File: config.mk
export PLATFORM = ihp-sg13g2
export DESIGN_NAME = issue_queue
export DESIGN_NICKNAME = d
export VERILOG_FILES = /design/src/rtl/issue_queue.sv
export SDC_FILE = /design/constraint.sdc
export NUM_CORES = 1
export LEC_CHECK = 0
export BUFFER_PORTS_ARGS = -buffer_cell sg13g2_buf_2
export CORE_MARGIN = 17
export CORE_UTILIZATION = 45
export CTS_BUF_LIST = sg13g2_buf_4
export DETAILED_ROUTE_END_ITERATION = 12
export GPL_TIMING_DRIVEN = 0
export PLACE_DENSITY_LB_ADDON = 0.05
export SYNTH_ARGS = -nofsm -noshare
export SYNTH_HDL_FRONTEND = slang
export SYNTH_SLANG_ARGS = --single-unit
File: constraint.sdc
create_clock -name clock -period 4.42 [get_ports clock]
set_input_delay 0.663 -clock clock [delete_from_list [all_inputs] [get_ports clock]]
set_output_delay 0.663 -clock clock [all_outputs]
set_load 0.02 [all_outputs]
File: src/rtl/issue_queue.sv
// Circular issue queue: multi-entry insert at the tail, up to ISSUE_PER_CYCLE head
// entries presented combinationally, partial consume, branch flush and a sticky protocol-error flag.
module issue_queue #(
    parameter int  DEPTHLOG2        = 4,
    parameter int  ISSUE_PER_CYCLE  = 4,
    parameter int  INSERT_PER_CYCLE = 2,
    parameter int  ISS_PC_LOG2      = $clog2(ISSUE_PER_CYCLE),
    parameter int  INS_PC_LOG2      = $clog2(INSERT_PER_CYCLE),
    parameter type iq_entry_t       = logic [31:0]
) (
    input  logic                                    clock,
    input  logic                                    reset,
    input  logic                                    ins_enable,
    input  logic [INS_PC_LOG2-1:0]                  ins_count,
    input  iq_entry_t [INSERT_PER_CYCLE-1:0]        ins_entries,
    output logic                                    full,
    input  logic                                    ext_enable,
    input  logic [ISS_PC_LOG2-1:0]                  ext_consumed,
    output logic [ISSUE_PER_CYCLE-1:0]              ext_valid,
    output iq_entry_t [ISSUE_PER_CYCLE-1:0]         insns,
    output logic                                    empty,
    input  logic                                    branch_flush,
    output logic [DEPTHLOG2:0]                      occupancy,
    output logic                                    proto_err
);

    localparam int DEPTH = 1 << DEPTHLOG2;

    typedef logic [DEPTHLOG2-1:0] ptr_t;
    typedef logic [DEPTHLOG2:0]   cnt_t;

    localparam cnt_t DEPTH_C   = cnt_t'(DEPTH);
    localparam cnt_t INS_PER_C = cnt_t'(INSERT_PER_CYCLE);

    iq_entry_t mem_q [DEPTH];

    ptr_t rd_ptr_q, rd_ptr_d;
    ptr_t wr_ptr_q, wr_ptr_d;
    cnt_t occ_q, occ_d;
    logic err_q, err_d;

    cnt_t push_req, pop_req, push_cnt, pop_cnt;
    logic push_ok, push_drop, over_consume;

    // Full is judged on pre-pop occupancy, so a same-cycle pop never frees room for a push.
    assign full      = (DEPTH_C - occ_q) < INS_PER_C;
    assign empty     = (occ_q == '0);
    assign occupancy = occ_q;
    assign proto_err = err_q;

    assign push_req     = cnt_t'(ins_count) + cnt_t'(1);
    assign pop_req      = cnt_t'(ext_consumed) + cnt_t'(1);
    assign push_ok      = ins_enable && !full;
    assign push_drop    = ins_enable && full;
    assign over_consume = ext_enable && (pop_req > occ_q);
    assign push_cnt     = push_ok ? push_req : '0;

    always_comb begin
        pop_cnt = '0;
        if (ext_enable) begin
            pop_cnt = over_consume ? occ_q : pop_req;
        end
    end

    always_comb begin
        rd_ptr_d = rd_ptr_q;
        wr_ptr_d = wr_ptr_q;
        occ_d    = occ_q;
        err_d    = err_q;
        if (branch_flush) begin
            // Flush discards any same-cycle traffic, including its protocol violations.
            rd_ptr_d = '0;
            wr_ptr_d = '0;
            occ_d    = '0;
        end else begin
            rd_ptr_d = rd_ptr_q + ptr_t'(pop_cnt);
            wr_ptr_d = wr_ptr_q + ptr_t'(push_cnt);
            occ_d    = occ_q + push_cnt - pop_cnt;
            err_d    = err_q | push_drop | over_consume;
        end
    end

    always_ff @(posedge clock) begin
        if (reset) begin
            rd_ptr_q <= '0;
            wr_ptr_q <= '0;
            occ_q    <= '0;
            err_q    <= 1'b0;
        end else begin
            rd_ptr_q <= rd_ptr_d;
            wr_ptr_q <= wr_ptr_d;
            occ_q    <= occ_d;
            err_q    <= err_d;
        end
    end

    // Storage is left unreset; only the pointers define which slots hold live entries.
    always_ff @(posedge clock) begin
        if (!reset && !branch_flush && push_ok) begin
            for (int k = 0; k < INSERT_PER_CYCLE; k++) begin
                if (cnt_t'(k) < push_req) begin
                    mem_q[ptr_t'(wr_ptr_q + ptr_t'(k))] <= ins_entries[k];
                end
            end
        end
    end

    generate
        for (genvar gi = 0; gi < ISSUE_PER_CYCLE; gi++) begin : g_head
            assign insns[gi]     = mem_q[ptr_t'(rd_ptr_q + ptr_t'(gi))];
            assign ext_valid[gi] = (occ_q > cnt_t'(gi));
        end
    endgenerate

endmodule

Yosys cells after proc, flatten, opt, wreduce, memory -nomap -nowiden
Memories as Yosys holds them, arrays and structs flattened. A register that Yosys moved wholly into a read port is not among the register bits.
Index checks and enable logic that the tools add are counted.
- reductions and logical operators: 10
- bitwise operators: 2
- $lt $le $gt $ge: 8
- add/sub/neg operators: 11
- mux-type cells: 10
- operators by type and width (cell ; number):
    $gt 5x1->1 const B ; 2
    $gt 5x2->1 const B ; 2
    $mux 5 ; 2
    $add 4x1->4 const B ; 2
    $add 4x2->4 const B ; 2
    $mux 1 ; 6
    $add 5x2->5 ; 1
    $gt 3x5->1 ; 1
    $logic_and 1x1->1 ; 5
    $logic_not 5->1 ; 1
    $lt 5x2->1 const B ; 1
    $sub 5x5->5 ; 1
    $sub 5x5->5 const A ; 1
    $add 4x2->4 ; 1
    $add 4x4->4 ; 1
    $lt 1x2->1 const A ; 2
    $mux 4 ; 1
    $add 2x1->3 const B ; 1
    $logic_not 1->1 ; 3
    $add 1x1->2 const B ; 1
    $mux 2 ; 1
    $or 1x1->1 ; 2
    $reduce_or 2->1 ; 1
- bits in writable memories: 512
- bits of input ports: 72
- output and inout bits: 140
- memories kept: 1
- register bits: 14
- logic and storage cells: 46
- memory list (name ; words ; width ; read ports ; clocked after memory_dff ; wr ports ; RTL line ; source):
    mem_q ; 16 ; 32 ; 4 ; 1 ; 2 ; 35 ; iq_entry_t mem_q [DEPTH];

Depth between registers and ports, before layout
- word-level depth: 7
- depth in mapped cells: 15

Least setup slack after synthesis
OpenSTA, ideal clock, no wires.
- kind: flip-flop to output port
- start point: register rd_ptr_q[0]
- end point: output port insns[32] (netlist bit)
- path slack: 2323 ps
- cell stages (with the launch flop): 8
- arrival time: 1434 ps
- required time: 3757 ps
- buffers on the path: 5
- cell sequence: dfrbpq_1 buf_2 buf_4 buf_2 xor2_1 buf_1 buf_1 mux4_1
- RTL lines (element ; RTL line ; source):
    start, declared ; 37 ; ptr_t rd_ptr_q, rd_ptr_d;
    start signal, assigned ; 90 ; rd_ptr_q <= rd_ptr_d;
    end, declared ; 20 ; output iq_entry_t [ISSUE_PER_CYCLE-1:0] insns,

==> metrics.txt <==
half-perimeter wire length after detailed placement 304000 um; number of maximum-capacitance constraint violations 0; DRT antenna net count 0; combinational family with the most area after synthesis multiplexers; pin count of the biggest net entering global routing 17; clock transition time at the flip-flop clock pins of the worst setup and hold paths 50 ps; Vert. Die Dim 437 um; Placeable Area 0.161 sq mm; Final setup viols 1; Leak Pwr 5180 nW; via total after detailed routing 48558; min cycle time layout 4460 ps; number of CTS-inserted buffers 122; FILL cells 9494; multiplexer fraction of the synthesized cell area 0.226; fraction of layout instances using a drive strength above 1 0.101; commonest non-fill, non-tap cells in the layout sg13g2_buf_1, sg13g2_dfrbpq_1, sg13g2_tiehi; area overhead of the layout relative to synthesis 14.8%; power density over the cells 181 mW/mm^2; pins over their fanout limit 1; register bit count reported by yosys 526; number of hold violations in the final report 0; detailed-router iteration count before antenna repair 6; Avg Vias per Cell 8.07; Yosys warnings 1; worst hold slack after final layout 217 ps; count of input and output buffers 144; io pins 212; maximum buffer depth of the clock tree 3; Clock H-tree levels 4; result of the run finished, violations left; measured slew at the worst slew-check pin 852 ps; IR drop worst, VDD 5570 uV; total power consumption of the routed design 15.2 mW; upper clock frequency limit 224 MHz; std cell rows 106; initial antenna violation count 0; final wirelength 377000 um; first-pass GRT wire length 478000 um; number of violations reported at the end of detailed-routing iteration 0 7890; area fraction in and, or, nand and nor cells after synthesis 0.109; path type of the worst setup path flip-flop to output pin; count of unresolved DRC violations after routing 0; instance count of the mapped netlist 4691; failing checks max-fanout violations, negative setup slack; summed instance area of the synthesized netlist 0.0730 sq mm; Post-Place Worst Slack -155 ps; TritonCTS clock tree built; number of setup buffers added after CTS 0; unrepaired setup endpoints after global routing no; die outline area 0.191 sq mm; Max Clock Skew 48.4 ps; overflow left after global routing 0; sequential fraction of the synthesis area 0.353; clock root cell sg13g2_buf_4; Skew-Pair Late Insertion Delay 620 ps; Final Util 0.520; crit path capture type output pin; mean area per synthesized cell 15.6 sq um; critical path required time 3760 ps; compound-gate portion of the synthesized area 0.209; number of distinct library cell variants in the gate-level netlist after synthesis 36; period utilization 1.01; initial standard-cell utilization of the core 0.453; final net count 6008; setup ws final -42.1 ps; total count of max-transition violations in the final report 0; worst min path class primary input to flip-flop; post-synthesis share of cell area spent on xor and xnor gates 0.00437; category of the worst setup path launch point flip-flop; CP arrival 3800 ps; post-DR wirelength/cell 62.7 um; via count of the first global-routing pass 43477; Die X-Extent 437 um; routability cong. 0.674; worst rel slew slack 0.660; Global Route Usage Sum 0.247; number of clock sinks seen by CTS 526; most common library cell in the layout ignoring fill and taps sg13g2_buf_1; Taps Inserted 0; critical path peak fanout 8
## per-layer routing
metal,up-vias,routed length (um),share of wire,GRT usage
Metal1,19448,-,-,-
Metal2,22176,125000,0.33,0.470
Metal3,5511,161000,0.43,0.402
Metal4,1423,68100,0.18,0.0904
Metal5,-,23200,0.061,0.0362
## cell type report
cell class	count	area, sq um	share of cell area
flip-flops and latches	526	25800	0.307
plain buffers	656	5730	0.0683
clock buffers	129	1870	0.0223
multi-input cells	3237	40100	0.478
inverters	271	1490	0.0178
repair buffers	596	4700	0.0560
diodes	1	5.44	0.0000649
tie cells	526	3820	0.0455
clock inverters	73	448	0.00534
## through the flow
step / TNS, ps / cell area [sq um] / cells
finish: -42.1 / 83900 / 6015
global route: 0 / 83900 / 6014
CTS: 0 / 83800 / 6014
detailed placement: -859 / 81400 / 5812
global placement: 0 / 78200 / 5360
floorplan: 0 / 76900 / 5216
## registers in the layout, indices dropped and copies added (netlist names)
register	cells
wr_ptr_q	4
proto_err	1
mem_q	512
rd_ptr_q	4
occupancy	5
## path summary, 6_finish.rpt
path	from	endpoint	slack [ps]	cells after the start
hold reg to reg	proto_err$_SDFFE_PP0N_	proto_err$_SDFFE_PP0N_	310	2
setup reg to reg	occupancy[1]$_SDFF_PP0_	mem_q[4][22]$_DFFE_PP_	1480	18
hold / removal	reset	proto_err$_SDFFE_PP0N_	220	2
setup / recovery	rd_ptr_q[3]$_SDFF_PP0_	insns[92]	-40	10
## report_power, final
| part | switching (mW) | internal (mW) | total, mW |
|---|---|---|---|
| Combinational | 3.29 | 2.16 | 5.45 |
| Sequential | 0.393 | 6.75 | 7.14 |
| Clock | 1.48 | 1.13 | 2.61 |
## Yosys cell counts
master,count,area (sq um)
sg13g2_tiehi,1,7.26
sg13g2_or2_1,32,290
sg13g2_xor2_1,3,43.5
sg13g2_a21o_1,9,114
sg13g2_dfrbpq_1,526,25800
sg13g2_mux2_2,2,39.9
sg13g2_or3_1,7,88.9
sg13g2_mux4_1,240,9140
sg13g2_nor3_2,3,49.0
sg13g2_a221oi_1,84,1220
sg13g2_mux2_1,402,7290
sg13g2_a21oi_1,505,4580
sg13g2_nor2_1,307,2230
sg13g2_and3_1,4,50.8
sg13g2_inv_2,1,7.26
sg13g2_buf_16,1,45.4
sg13g2_nor2b_2,1,12.7
sg13g2_xnor2_1,19,276
sg13g2_nor2b_1,115,1040
sg13g2_a22oi_1,423,4590
sg13g2_nor3_1,12,109
sg13g2_inv_8,1,18.1
sg13g2_buf_1,400,2900
sg13g2_o21ai_1,525,4760
sg13g2_buf_2,185,1680
sg13g2_nand2b_1,28,254
sg13g2_buf_4,61,885
sg13g2_inv_1,269,1460
sg13g2_nand3_1,10,90.7
sg13g2_buf_8,9,212
sg13g2_nor4_1,6,65.3
sg13g2_nand4_1,7,76.2
sg13g2_nand2_1,476,3450
sg13g2_and2_1,15,136
sg13g2_and4_2,1,16.3
sg13g2_or4_1,1,14.5
## cells by family after synthesis
kind of cell              count (synthesis)
AOI/OAI and AO/OA                      1546
xor gates and xnor gates                 22
buffers and inverters                   927
DFF                                     526
muxes                                   644
other                                     1
and+or+nand+nor                        1025
## critical path: stages (launching register included)
cell	delay, ps
sg13g2_dfrbpq_1	250
sg13g2_buf_1	170
sg13g2_buf_2	150
sg13g2_buf_1	290
sg13g2_buf_1	250
sg13g2_buf_2	310
sg13g2_buf_1	250
sg13g2_buf_1	430
sg13g2_nor2_1	360
sg13g2_a221oi_1	530
sg13g2_buf_2	230
## timing repair
| action | in CTS | in global routing |
|---|---|---|
| resized for setup | 32 | 23 |
| gates cloned | 0 | 0 |
| pin swaps | 0 | 1 |
| hold endpoints to repair | 0 | 0 |
| setup endpoints to repair | 80 | 68 |
| hold buffers | 0 | 0 |
No activity file was read; power rests on OpenSTA's default activity.
